$ cat src/rtl/fnd_pkg.sv
// Shared definitions for the FND display controller.
// Holds the segment codes, the converter state type and constant helpers.
package fnd_pkg;

    // Active-low segment codes, bits[6:0] = g..a
    localparam logic [6:0] SEG_0     = 7'h40;
    localparam logic [6:0] SEG_1     = 7'h79;
    localparam logic [6:0] SEG_2     = 7'h24;
    localparam logic [6:0] SEG_3     = 7'h30;
    localparam logic [6:0] SEG_4     = 7'h19;
    localparam logic [6:0] SEG_5     = 7'h12;
    localparam logic [6:0] SEG_6     = 7'h02;
    localparam logic [6:0] SEG_7     = 7'h78;
    localparam logic [6:0] SEG_8     = 7'h00;
    localparam logic [6:0] SEG_9     = 7'h10;
    localparam logic [6:0] SEG_DASH  = 7'h3F;
    localparam logic [6:0] SEG_BLANK = 7'h7F;

    typedef enum logic [1:0] {
        ST_IDLE  = 2'd0,
        ST_SHIFT = 2'd1,
        ST_DONE  = 2'd2
    } conv_state_t;

    function automatic logic [6:0] seg7_decode(input logic [3:0] nibble);
        case (nibble)
            4'd0:    return SEG_0;
            4'd1:    return SEG_1;
            4'd2:    return SEG_2;
            4'd3:    return SEG_3;
            4'd4:    return SEG_4;
            4'd5:    return SEG_5;
            4'd6:    return SEG_6;
            4'd7:    return SEG_7;
            4'd8:    return SEG_8;
            4'd9:    return SEG_9;
            default: return SEG_BLANK;
        endcase
    endfunction

    // Largest value that fits in the given number of decimal digits
    function automatic logic [31:0] pow10_minus1(input int digits);
        logic [31:0] p;
        p = 32'd1;
        for (int i = 0; i < 9; i++) begin
            if (i < digits) p = p * 32'd10;
        end
        return p - 32'd1;
    endfunction

endpackage

$ cat src/rtl/fnd_display_ctrl_bin2bcd.sv
// Sequential binary to BCD converter using shift-add-3, one input bit per cycle.
// Digits above DIGITS are dropped, so the result is the value modulo 10^DIGITS.
module bin2bcd_seq
    import fnd_pkg::*;
#(
    parameter int WIDTH  = 14,
    parameter int DIGITS = 4
) (
    input  logic                  clk,
    input  logic                  reset,
    input  logic [WIDTH-1:0]      bin_in,
    input  logic                  start,
    output logic                  busy,
    output logic                  done,
    output logic [4*DIGITS-1:0]   bcd_out
);

    localparam int CNT_W = $clog2(WIDTH);

    conv_state_t         r_state;
    conv_state_t         w_nextState;
    logic [WIDTH-1:0]    r_shift;
    logic [4*DIGITS-1:0] r_bcd;
    logic [4*DIGITS-1:0] w_adj;
    logic [CNT_W-1:0]    r_cnt;

    always_ff @(posedge clk or negedge reset) begin
        if (!reset) r_state <= ST_IDLE;
        else        r_state <= w_nextState;
    end

    always_comb begin
        w_nextState = r_state;
        case (r_state)
            ST_IDLE:  if (start) w_nextState = ST_SHIFT;
            ST_SHIFT: if (r_cnt == CNT_W'(WIDTH - 1)) w_nextState = ST_DONE;
            ST_DONE:  w_nextState = ST_IDLE;
            default:  w_nextState = ST_IDLE;
        endcase
    end

    always_comb begin
        w_adj = r_bcd;
        for (int i = 0; i < DIGITS; i++) begin
            if (r_bcd[4*i +: 4] >= 4'd5) w_adj[4*i +: 4] = r_bcd[4*i +: 4] + 4'd3;
        end
    end

    always_ff @(posedge clk or negedge reset) begin
        if (!reset) begin
            r_shift <= '0;
            r_bcd   <= '0;
            r_cnt   <= '0;
        end else begin
            case (r_state)
                ST_IDLE: begin
                    if (start) begin
                        r_shift <= bin_in;
                        r_bcd   <= '0;
                        r_cnt   <= '0;
                    end
                end
                ST_SHIFT: begin
                    r_bcd   <= {w_adj[4*DIGITS-2:0], r_shift[WIDTH-1]};
                    r_shift <= {r_shift[WIDTH-2:0], 1'b0};
                    r_cnt   <= r_cnt + CNT_W'(1);
                end
                default: ;
            endcase
        end
    end

    assign busy    = (r_state != ST_IDLE);
    assign done    = (r_state == ST_DONE);
    assign bcd_out = r_bcd;

endmodule

$ cat src/rtl/fnd_display_ctrl.sv
// Multiplexed 7-segment display controller: sequential BCD conversion feeding
// a held display register that is scanned one digit per TICK_DIV clocks.
module fnd_display_ctrl
    import fnd_pkg::*;
#(
    parameter int WIDTH    = 14,
    parameter int DIGITS   = 4,
    parameter int TICK_DIV = 100_000
) (
    input  logic              clk,
    input  logic              reset,
    input  logic [WIDTH-1:0]  bin_in,
    input  logic              bin_valid,
    input  logic              blank_lz,
    input  logic [DIGITS-1:0] dp_mask,
    output logic              busy,
    output logic              ovf,
    output logic [DIGITS-1:0] fnd_digit,
    output logic [7:0]        fnd_data
);

    localparam logic [31:0] OVF_LIMIT = pow10_minus1(DIGITS);
    localparam int DIV_W = (TICK_DIV > 1) ? $clog2(TICK_DIV) : 1;
    localparam int IDX_W = (DIGITS > 1) ? $clog2(DIGITS) : 1;

    logic                w_start;
    logic                w_done;
    logic [4*DIGITS-1:0] w_bcd;
    logic [4*DIGITS-1:0] r_disp;
    logic                r_ovf;
    logic                r_ovfNext;
    logic [DIV_W-1:0]    r_div;
    logic [IDX_W-1:0]    r_idx;
    logic [DIGITS-1:0]   r_fndDigit;
    logic [7:0]          r_fndData;
    logic [3:0]          w_nibble;
    logic                w_upperZero;
    logic [6:0]          w_seg;
    logic [DIGITS-1:0]   w_digitSel;

    assign w_start = bin_valid & ~busy;

    bin2bcd_seq #(
        .WIDTH  (WIDTH),
        .DIGITS (DIGITS)
    ) u_bin2bcd (
        .clk     (clk),
        .reset   (reset),
        .bin_in  (bin_in),
        .start   (w_start),
        .busy    (busy),
        .done    (w_done),
        .bcd_out (w_bcd)
    );

    // Overflow is judged on the raw input at acceptance and published with the result
    always_ff @(posedge clk or negedge reset) begin
        if (!reset) begin
            r_ovfNext <= 1'b0;
            r_ovf     <= 1'b0;
            r_disp    <= '0;
        end else begin
            if (w_start) r_ovfNext <= (32'(bin_in) > OVF_LIMIT);
            if (w_done) begin
                r_disp <= w_bcd;
                r_ovf  <= r_ovfNext;
            end
        end
    end

    always_ff @(posedge clk or negedge reset) begin
        if (!reset) begin
            r_div <= '0;
            r_idx <= '0;
        end else if (r_div == DIV_W'(TICK_DIV - 1)) begin
            r_div <= '0;
            r_idx <= (r_idx == IDX_W'(DIGITS - 1)) ? '0 : r_idx + IDX_W'(1);
        end else begin
            r_div <= r_div + DIV_W'(1);
        end
    end

    always_comb begin
        w_nibble    = r_disp[4*r_idx +: 4];
        w_upperZero = 1'b1;
        for (int i = 0; i < DIGITS; i++) begin
            if (i >= int'(r_idx) && r_disp[4*i +: 4] != 4'd0) w_upperZero = 1'b0;
        end
        if (r_ovf)
            w_seg = SEG_DASH;
        else if (blank_lz && r_idx != '0 && w_upperZero)
            w_seg = SEG_BLANK;
        else
            w_seg = seg7_decode(w_nibble);
        w_digitSel = ~(DIGITS'(1) << r_idx);
    end

    always_ff @(posedge clk or negedge reset) begin
        if (!reset) begin
            r_fndDigit <= '1;
            r_fndData  <= 8'hFF;
        end else begin
            r_fndDigit <= w_digitSel;
            r_fndData  <= {~dp_mask[r_idx], w_seg};
        end
    end

    assign ovf       = r_ovf;
    assign fnd_digit = r_fndDigit;
    assign fnd_data  = r_fndData;

endmodule
$ cat config.mk
export PLATFORM = ihp-sg13g2
export DESIGN_NAME = fnd_display_ctrl
export DESIGN_NICKNAME = d
export VERILOG_FILES = /design/src/rtl/fnd_pkg.sv /design/src/rtl/fnd_display_ctrl_bin2bcd.sv /design/src/rtl/fnd_display_ctrl.sv
export SDC_FILE = /design/constraint.sdc
export NUM_CORES = 1
export LEC_CHECK = 0
export BUFFER_PORTS_ARGS = -buffer_cell sg13g2_buf_1
export CORE_MARGIN = 20
export CORE_UTILIZATION = 35
export CTS_CLUSTER_DIAMETER = 40
export DETAILED_ROUTE_END_ITERATION = 16
export PLACE_DENSITY = 0.56
export SLEW_MARGIN = 20
export SYNTH_ARGS = -nofsm -noshare
export SYNTH_HDL_FRONTEND = slang
export SYNTH_SLANG_ARGS = --single-unit
$ cat constraint.sdc
create_clock -name clk -period 1.5 [get_ports clk]
set_input_delay 0.15 -clock clk [delete_from_list [all_inputs] [get_ports clk]]
set_output_delay 0.15 -clock clk [all_outputs]
set_load 0.05 [all_outputs]
==> results of run 1 <==
-- synth_stat cells --
master	number	area share, %
a21oi_1	10	1.2
xnor2_1	13	2.6
nor2_1	21	2.1
buf_8	1	0.32
or2_1	6	0.74
and4_1	3	0.59
and3_1	1	0.17
mux2_1	43	11
mux4_1	5	2.6
a22oi_1	13	1.9
a221oi_1	1	0.20
nand3_1	12	1.5
nand2_1	35	3.5
xor2_1	6	1.2
nor3_1	8	0.99
buf_2	2	0.25
and2_1	7	0.87
and4_2	2	0.44
a21o_1	4	0.69
buf_1	10	0.99
or3_1	1	0.17
nor2b_1	6	0.74
nand2b_1	10	1.2
dfrbpq_1	85	57
o21ai_1	33	4.1
nor4_1	5	0.74
nand4_1	3	0.44
inv_1	33	2.4
-- routing by layer --
layer   GRT usage [%]  routed length (um)  vias to the layer above
Metal1              -                   -                     1531
Metal2           11.2                5710                     1194
Metal3           7.47                5110                       46
Metal4              0                 220                        0
Metal5              0                   0                        -
-- tightest hold or removal path: cells and delay by family --
kind,cells,cell delay [ps]
AOI/OAI and AO/OA,2,140
and+or+nand+nor,1,40
buffers and inverters,1,50
-- state kept, by name, summed over array words and instances, names as in the netlist, 2 cells and up --
| signal | flops |
|---|---|
| u_bin2bcd.r_shift | 14 |
| r_idx | 2 |
| r_disp | 16 |
| fnd_digit | 4 |
| u_bin2bcd.bcd_out | 16 |
| u_bin2bcd.r_state | 2 |
| fnd_data | 8 |
| r_div | 17 |
| u_bin2bcd.r_cnt | 4 |
-- area by class of cell --
class / count / area (um^2)
flip-flops and latches: 85 / 4160
multi-input cells: 248 / 2880
repair buffers: 68 / 526
inverters: 33 / 180
clock buffers: 17 / 749
fillers: 1188 / 11600
clock inverters: 11 / 59.9
-- kinds of logic after synthesis --
| group | after synthesis | synth area share, % |
|---|---|---|
| xor+xnor | 19 | 3.76 |
| mux | 48 | 13.2 |
| flops | 85 | 56.7 |
| simple gates | 120 | 14.2 |
| compound gates | 61 | 8.13 |
| buf+inv | 46 | 4.00 |
-- cell usage in the layout (no fill, tap or decap), drive strengths merged, types with 4 or more instances in the layout --
| cell | netlist | final |
|---|---|---|
| a21o | 4 | 4 |
| o21ai | 33 | 33 |
| and4 | 5 | 5 |
| xor2 | 6 | 6 |
| buf | 13 | 85 |
| inv | 33 | 44 |
| nand3 | 12 | 12 |
| xnor2 | 13 | 13 |
| a21oi | 10 | 10 |
| nand2 | 35 | 35 |
| nand2b | 10 | 10 |
| and2 | 7 | 7 |
| nor2 | 21 | 21 |
| nor4 | 5 | 5 |
| nor2b | 6 | 6 |
| mux2 | 43 | 43 |
| nor3 | 8 | 8 |
| a22oi | 13 | 13 |
| or2 | 6 | 6 |
| dfrbpq | 85 | 85 |
| mux4 | 5 | 5 |
-- power breakdown --
part / total (W) / internal, W / switching (W)
Combinational: 0.00170 / 0.000878 / 0.000818
Clock: 0.00235 / 0.00162 / 0.000734
Sequential: 0.00423 / 0.00390 / 0.000332
Total: 0.00827 / 0.00639 / 0.00188
-- worst min-delay path by stage --
stage,slack [ps],cells past startpoint,endpoint,start
2_1_floorplan,250,0,fnd_data[0]$_DFF_PN1_,reset
3_3_place_gp,270,1,r_div[3]$_DFF_PN0_,r_div[3]$_DFF_PN0_
3_5_place_dp,280,1,r_div[3]$_DFF_PN0_,r_div[3]$_DFF_PN0_
4_1_cts,110,2,fnd_data[7]$_DFF_PN1_,dp_mask[3]
5_1_grt,100,2,fnd_data[7]$_DFF_PN1_,dp_mask[3]
6_report,130,4,u_bin2bcd.r_shift[0]$_DFFE_PN0P_,bin_in[0]
-- through the flow --
stage                     cells  cell area, um^2  utilization (%)  hold slack (ps)  setup slack [ps]
after floorplan             379             7340                -              247               377
after global placement      434             7750             38.4              271               328
after detailed placement    434             7750             38.4              279               283
after CTS                   462             8560             42.4              108               274
after global routing        462             8560             42.4             98.2               194
final                       462             8560             42.4              125               278
==> reports/results.ini, run 1 <==
[power]
cellPowerDensity_nw_per_um2=966
vdd_ir_drop_max_v=0.00950
total_power_consumption_of_the_routed_design_w=0.00827
static-leakage-power_nw=783

[placed_design]
place.detailed.hpwl_um=8220
placer_s_final_routability_congestion_estimate=0.492
portBuffers=35

[worst_setup_path]
setup.reg_to_reg.worst_slack_ps=280
worst-path-buf-inv=0
path_class=reg2reg
timing.rr.start=r_div[0]$_DFF_PN0_
critical_path.most_common_cell=and4_2
slowest_stage=and4_2
required_ps=1670
worstPathMaxFanout=5
sequence_of_cells_on_the_critical_path=and4_2 -> and4_2 -> nand4_1 -> o21ai_1 -> nand2b_1
worst_path_depth=5
crit_start=r_div[0]$_DFF_PN0_
worst_setup_path_end_kind=flop
cp_top_family=simple AND/OR/NAND/NOR gates
crit-reg2reg-capture=r_div[16]$_DFF_PN0_
timing.critical_path.arrival_ps=1390
worst_setup_path_start_kind=flop
reg2regPathDepth=5
critical_path_endpoint=r_div[16]$_DFF_PN0_
cpPeakStageDelay_ps=230

[sta]
setup_total_negative_slack_ps=0
finalCritPeriodShare_pct=81.5
layout_min_cycle_time_ps=1220
final-max-slew-violation-count=0
fanout_violations=1
setup_viol_count_final=0
rsz0062_at_grt=no
tightestPinTransition_ps=304
clock_skew_ps=6.17
hold_viol_final=0
fmaxAchievable_mhz=818
max_slew_headroom_at_the_worst_pin_pct=87.9

[logic_synthesis]
post_synth_inst_count=379
synth.yosys.warnings=1
syn_area_um2=7340
synth.yosys.seq_area_share_pct=56.7
post_synth.cell_area_avg_um2=19.4
synth-seq-cells=85
syn_nets=401
post_synth_num_cell_types=28

[floorplan]
n_tap_cell=0
die_width_um=185
die_h_um=185
placementRows=37
io-pin-count=36
design.core.area_um2=20200
die-area_um2=34200
start_util_pct=36.3

[route]
wl_per_cell_um=23.9
vias=2771
wirelength_um=11000
route.detailed.vias_per_inst=6.00
route.antenna.remaining_nets=0
remaining_drc_errors=0
detailed_route_iter0_violations=99
first_pass_iters=4

[cts]
cts_sinks=85
cts_setup_buffers=0
clk_latency_ps=290
clockRootBuffer=buf_8
clock_tree.buffer_depth=2
post_cts.resized_instances=0
cts.clk_slew.worst_paths_ps=30
tritoncts.num_buffers=17
h_tree_level_count=4
tritoncts=done
cts_hold_repair.buffers=0

[status]
status=finished, violations left
failed_checks=max-fanout violations

[layout]
area_growth_pct=16.6
number_of_inserted_diodes=0
final_layout_size_suffix_gt1_share_pct=5.63
num-nets-final=475

[grt]
grt_remaining_overflow=0
grt_first_pass_wirelength_um=17800
grtUsageTotal_pct=4.56
grt_pass1_vias=2865
largest_net_degree_at_the_start_of_global_routing=17
antenna_violations_before_repair=0

[run]
cap_viol_max_count=0

[hold_path]
hold_class=in2reg

Power figures use the tool's default switching activity.
==> run 2, diff against run 1 <==
--- a/config.mk
+++ b/config.mk
@@ -10,7 +10,7 @@
 export CORE_UTILIZATION = 35
 export CTS_CLUSTER_DIAMETER = 40
 export DETAILED_ROUTE_END_ITERATION = 16
-export PLACE_DENSITY = 0.56
+export PLACE_DENSITY = 0.58
 export SLEW_MARGIN = 20
 export SYNTH_ARGS = -nofsm -noshare
 export SYNTH_HDL_FRONTEND = slang
==> constraint.sdc (replaced) <==
create_clock -name clk -period 1 [get_ports clk]
set_input_delay 0.1 -clock clk [delete_from_list [all_inputs] [get_ports clk]]
set_output_delay 0.1 -clock clk [all_outputs]
set_load 0.05 [all_outputs]
==> run 2 against run 1 <==
The run ends with max-fanout violations, negative setup slack unresolved. Setup slack lost 310 ps. Final area grew 7.4%. Power grew 56%. Global-route usage grew 0.26 points. Via count grew 8.6%. First-iteration DRC count shrank 6.1%. Clock power grew 51%. Register-to-register slack lost 310 ps. Critical path type unchanged. Largest cell class unchanged.
==> reports/results.ini, run 2 (same netlist as run 1, synthesis figures left out) <==
[sta]
setup_viol_count_final=7  ; +7
max_slew_headroom_at_the_worst_pin_pct=90.5  ; +2.6 points
layout_min_cycle_time_ps=1030  ; -190 ps
rsz0062_at_grt=yes
fmaxAchievable_mhz=969  ; +18%
setup_total_negative_slack_ps=-134  ; -134 ps
final-max-slew-violation-count=0  ; unchanged
final.hold.worst_slack_ps=63.5  ; -61.9 ps
tightestPinTransition_ps=238  ; -65.8 ps
setup_ws_ps=-31.6  ; -310 ps
hold_viol_final=0  ; unchanged
clock_skew_ps=6.61  ; +0.448 ps
finalCritPeriodShare_pct=103  ; +22 points
fanout_violations=1  ; unchanged

[route]
wirelength_um=11600  ; +5.3%
detailed_route_iter0_violations=93  ; -6.1%
route.detailed.vias_per_inst=5.94  ; -1.0%
routedLengthmetal2_um=6080  ; +6.5%
metal4_length_um=131  ; -40%
vias=3010  ; +8.6%
first_pass_iters=4  ; unchanged
route.metal3.wl_um=5400  ; +5.8%
wl_per_cell_um=22.9  ; -4.0%
remaining_drc_errors=0  ; unchanged
route.antenna.remaining_nets=0  ; unchanged

[layout]
final_layout_size_suffix_gt1_share_pct=14.4  ; +8.8 points
largest_reg_flops=17  ; unchanged
multi_input_comb_area_um2=2940  ; +1.8%
num-nets-final=517  ; +8.8%
area_growth_pct=25.3
most-common-layout-cells=buf_1, dfrbpq_1, mux2_1
ff_latch_area_um2=4180  ; +0.30%
final_common_cell=buf_1
finalNonFillerCells=507  ; +9.7%
layout_filler_cell_count=1176  ; -1.0%
number_of_inserted_diodes=0  ; unchanged
largest_register=r_div

[power]
static-leakage-power_nw=754  ; -3.8%
sequentialPowerShare_pct=49.1  ; -2.0 points
vdd_ir_drop_max_v=0.0202  ; +110%
p_sw_w=0.00296  ; +57%
clock_power_share_pct=27.5  ; -0.9 points
switching_share_pct=22.9  ; +0.16 points
combPwrFrac_pct=23.4  ; +2.9 points
cellPowerDensity_nw_per_um2=1400  ; +45%
internal-power_w=0.00995  ; +56%

[cts]
cts_sinks=85  ; unchanged
cts_hold_repair.buffers=0  ; unchanged
cts.clk_slew.worst_paths_ps=30  ; about the same
clk_latency_ps=300  ; about the same
clock_tree.buffer_depth=2  ; unchanged
clockRootBuffer=buf_8
h_tree_level_count=4  ; unchanged
tritoncts.num_buffers=17  ; unchanged
tritoncts=done

[floorplan]
placementRows=37  ; unchanged
io-pin-count=36  ; unchanged
die_h_um=185  ; unchanged
start_util_pct=36.3  ; unchanged
die_width_um=185  ; unchanged
design.core.area_um2=20200  ; unchanged
die-area_um2=34200  ; unchanged
n_tap_cell=0  ; unchanged

[placed_design]
portBuffers=35  ; unchanged
preCtsSetupSlack_ps=-37.9  ; -321 ps
place.detailed.hpwl_um=8590  ; +4.6%
placed_cells_incl_taps=470  ; +8.3%
placer_s_final_routability_congestion_estimate=0.490  ; -0.45%

[worst_setup_path]
reg2regPathDepth=5  ; unchanged
crit-reg2reg-capture=fnd_data[6]$_DFF_PN1_
setup.reg_to_reg.worst_slack_ps=-30  ; -310 ps
worst_setup_path_end_kind=flop
worstPathMaxFanout=4  ; -1
required_ps=1180  ; -490 ps
timing.rr.start=r_idx[1]$_DFFE_PN0P_
timing.critical_path.arrival_ps=1210  ; -180 ps
path_class=reg2reg
worst_setup_path_start_kind=flop

[run]
cap_viol_max_count=0  ; unchanged

[grt]
grtUsageTotal_pct=4.82  ; +0.26 points
grt_remaining_overflow=0  ; unchanged
largest_net_degree_at_the_start_of_global_routing=17  ; unchanged
antenna_violations_before_repair=0  ; unchanged
grt_first_pass_wirelength_um=19000  ; +6.7%
grt_pass1_vias=3166  ; +11%

[hold_path]
worst_hold_path.endpoint=fnd_data[7]$_DFF_PN1_
launch_instance_of_the_worst_min_delay_path=dp_mask[2]
hold_class=in2reg
count_of_cells_along_the_worst_hold_path=2  ; -2

[status]
status=finished, violations left
failed_checks=max-fanout violations, negative setup slack

run 2: cell types whose count changed in the layout (fill, tap and decap cells not counted), sizes merged:
cell / before / now
buf: 85 / 130
run 2: how the worst max path moves through the flow:
stage	from	to	slack [ps]	cells after the start
finish	r_idx[1]$_DFFE_PN0P_	fnd_data[6]$_DFF_PN1_	-30	5
global route	r_div[2]$_DFF_PN0_	r_div[16]$_DFF_PN0_	-90	5
CTS	r_div[3]$_DFF_PN0_	r_div[16]$_DFF_PN0_	-30	6
detailed placement	r_div[2]$_DFF_PN0_	r_div[16]$_DFF_PN0_	-40	6
global placement	r_disp[10]$_DFFE_PN0P_	fnd_data[3]$_DFF_PN1_	-6	5
floorplan	r_div[2]$_DFF_PN0_	r_div[16]$_DFF_PN0_	-70	5
run 2: timing repair:
item                       in CTS  in global routing
hold endpoints to repair        0                  0
pin swaps                      10                 10
setup buffers                   4                  3
setup endpoints to repair      13                 56
resized for setup              14                 23
run 2: layout make-up:
| cell class | instances | share of cell area, % |
|---|---|---|
| Clock buffer | 20 | 8.38 |
| Clock inverter | 11 | 0.651 |
| Inverter | 33 | 2.01 |
| Multi-Input combinational cell | 248 | 31.9 |
| Sequential cell | 85 | 45.4 |
| Timing Repair Buffer | 110 | 11.6 |
run 2: power groups by stage:
stage / clock [W] / sequential [W] / combinational, W
after floorplan: 0 / 0.00624 / 0.00205
after global placement: 0 / 0.00636 / 0.00273
after detailed placement: 0 / 0.00638 / 0.00280
after CTS: 0.00362 / 0.00634 / 0.00288
after global routing: 0.00374 / 0.00643 / 0.00332
final: 0.00355 / 0.00634 / 0.00302
run 2: critical path: stages, from the launching register on:
cell,delay [ps]
dfrbpq_2,230
mux4_1,290
and2_2,120
buf_1,70
a22oi_1,80
a21o_1,120
run 2: routing by layer:
| metal | share of wire [%] | GRT usage [%] |
|---|---|---|
| Metal3 | 46 | 8.05 |
| Metal4 | 1.1 | 0 |
| Metal2 | 52 | 11.6 |
| Metal5 | 0.095 | 0 |
run 2: stage by stage:
| stage | util (%) | power [W] | area (um^2) |
|---|---|---|---|
| global placement | 40.5 | 0.00909 | 8180 |
| CTS | 45.0 | 0.0128 | 9090 |
| global route | 45.5 | 0.0135 | 9200 |
| detailed placement | 40.5 | 0.00918 | 8180 |
| floorplan | - | 0.00828 | 7360 |
| finish | 45.5 | 0.0129 | 9200 |
==> run 3, diff against run 2 <==
--- a/config.mk
+++ b/config.mk
@@ -10,7 +10,7 @@
 export CORE_UTILIZATION = 35
 export CTS_CLUSTER_DIAMETER = 40
 export DETAILED_ROUTE_END_ITERATION = 16
-export PLACE_DENSITY = 0.58
+export PLACE_DENSITY = 0.66
 export SLEW_MARGIN = 20
 export SYNTH_ARGS = -nofsm -noshare
 export SYNTH_HDL_FRONTEND = slang
==> run 3 against run 2 <==
The run still ends with max-fanout violations, negative setup slack unresolved. Sequential share of layout area down 0.24 points. Non-clock buffer count up 12. Worst hold slack better by 6.6 ps. Via count up 2.7%. Highest routed layer unchanged.
==> reports/results.ini, run 3 (same netlist as run 1, synthesis figures left out) <==
[cts]
h_tree_level_count=4  ; unchanged
clockRootBuffer=buf_8
tritoncts=done
cts.clk_slew.worst_paths_ps=30  ; about the same
cts_sinks=85  ; unchanged
clock_tree.buffer_depth=2  ; unchanged
tritoncts.num_buffers=17  ; unchanged
clk_latency_ps=290  ; about the same

[worst_setup_path]
slowest_stage=mux4_1
worst-path-buf-inv=2  ; +1
timing.critical_path.arrival_ps=1230  ; +20 ps
required_ps=1170  ; about the same
sequence_of_cells_on_the_critical_path=mux4_1 -> buf_2 -> buf_8 -> a21o_1 -> o21ai_1 -> nor2b_1
cp_top_family=multiplexers
worstPathMaxFanout=6  ; +2
path_class=reg2reg
worst_setup_path_start_kind=flop
cpPeakStageDelay_ps=280  ; about the same
worst_setup_path_end_kind=flop

[layout]
finalNonFillerCells=520  ; +2.6%
largest_reg_flops=17  ; unchanged
final_core_util_pct=45.8  ; +0.28 points
num-nets-final=529  ; +2.3%
final_layout_size_suffix_gt1_share_pct=15.2  ; +0.79 points
area_growth_pct=26.1
final_common_cell=buf_1
most-common-layout-cells=buf_1, dfrbpq_1, mux2_1
largest_register=r_div
number_of_inserted_diodes=0  ; unchanged

[sta]
final-max-slew-violation-count=0  ; unchanged
finalCritPeriodShare_pct=106  ; +3.3 points
setup_ws_ps=-64.9  ; -33.3 ps
setup_viol_count_final=8  ; +1
fanout_violations=1  ; unchanged
max_slew_headroom_at_the_worst_pin_pct=90.5  ; about the same
tightestPinTransition_ps=238  ; -0.806 ps
layout_min_cycle_time_ps=1060  ; +33.3 ps
rsz0062_at_grt=yes
clock_skew_ps=9.45  ; +2.83 ps
fmaxAchievable_mhz=939  ; -3.1%
setup_total_negative_slack_ps=-301  ; -167 ps
hold_viol_final=0  ; unchanged

[placed_design]
portBuffers=35  ; unchanged
placed_cells_incl_taps=472  ; +0.43%
preCtsSetupSlack_ps=-43.0  ; -5.12 ps
placer_s_final_routability_congestion_estimate=0.507  ; +3.5%
place.detailed.hpwl_um=8710  ; +1.4%

[floorplan]
design.core.area_um2=20200  ; unchanged
placementRows=37  ; unchanged
start_util_pct=36.3  ; unchanged
die-area_um2=34200  ; unchanged
n_tap_cell=0  ; unchanged
io-pin-count=36  ; unchanged
die_h_um=185  ; unchanged
die_width_um=185  ; unchanged

[power]
cellPowerDensity_nw_per_um2=1400  ; -0.57%
vdd_ir_drop_max_v=0.0150  ; -26%
static-leakage-power_nw=746  ; -1.0%

[hold_path]
hold_class=in2reg

[status]
status=finished, violations left
failed_checks=max-fanout violations, negative setup slack

[grt]
grt_pass1_vias=3163  ; -0.095%
grt_remaining_overflow=0  ; unchanged
grt_first_pass_wirelength_um=19100  ; +0.45%
antenna_violations_before_repair=0  ; unchanged
grtUsageTotal_pct=4.80  ; -0.015 points
largest_net_degree_at_the_start_of_global_routing=17  ; unchanged

[route]
vias=3092  ; +2.7%
first_pass_iters=4  ; unchanged
detailed_route_iter0_violations=113  ; +22%
wl_per_cell_um=22.6  ; -1.3%
wirelength_um=11800  ; +1.3%
route.detailed.vias_per_inst=5.95  ; +0.16%
remaining_drc_errors=0  ; unchanged
route.antenna.remaining_nets=0  ; unchanged

[run]
cap_viol_max_count=0  ; unchanged

==> run 3: cell type report <==
type | instances | area, um^2
inverters | 33 | 185
flip-flops and latches | 85 | 4180
fillers | 1174 | 11000
repair buffers | 122 | 1100
clock inverters | 11 | 59.9
clock buffers | 21 | 778
multi-input cells | 248 | 2950
==> run 3: metal layers <==
metal	part of all wire, %	wire length [um]	up-vias	GRT usage (%)
Metal1	-	-	1647	-
Metal2	53	6200	1366	11.7
Metal3	45	5270	74	7.91
Metal4	2.4	279	5	0.0531
Metal5	0.20	23	-	0
==> run 3: per-stage QoR <==
step / hold WS, ps / instance area (um^2) / total power, W
finish: 70.1 / 9260 / 0.0129
detailed placement: 295 / 8120 / 0.00909
CTS: 55.7 / 9060 / 0.0128
global route: 60.4 / 9260 / 0.0135
global placement: 286 / 8120 / 0.00898
floorplan: 197 / 7360 / 0.00828
==> run 3: report_power, final <==
group	switching, W	total, W	internal [W]
Clock	0.00109	0.00356	0.00247
Sequential	0.000488	0.00634	0.00585
Combinational	0.00139	0.00301	0.00162
==> run 3: worst paths after layout <==
| path | cells after the start | start | endpoint | slack [ps] |
|---|---|---|---|---|
| setup / recovery | 6 | r_idx[1]$_DFFE_PN0P_ | fnd_data[0]$_DFF_PN1_ | -60 |
| hold / removal | 2 | dp_mask[3] | fnd_data[7]$_DFF_PN1_ | 70 |
| setup reg to reg | 6 | r_idx[1]$_DFFE_PN0P_ | fnd_data[0]$_DFF_PN1_ | -60 |
| hold reg to reg | 1 | r_div[6]$_DFF_PN0_ | r_div[6]$_DFF_PN0_ | 300 |
| max in group asynchronous | 3 | reset | u_bin2bcd.r_shift[6]$_DFFE_PN0P_ | 530 |
| min in group asynchronous | 2 | reset | u_bin2bcd.r_state[0]$_DFFE_PN0P_ | 160 |
==> run 3: timing repair <==
action / CTS / global route
hold buffers: 0 / 0
endpoints found under the hold margin: 0 / 0
pin swaps: 4 / 12
endpoints found under the setup margin: 15 / 41
setup buffers: 6 / 11
gates resized for setup: 16 / 28
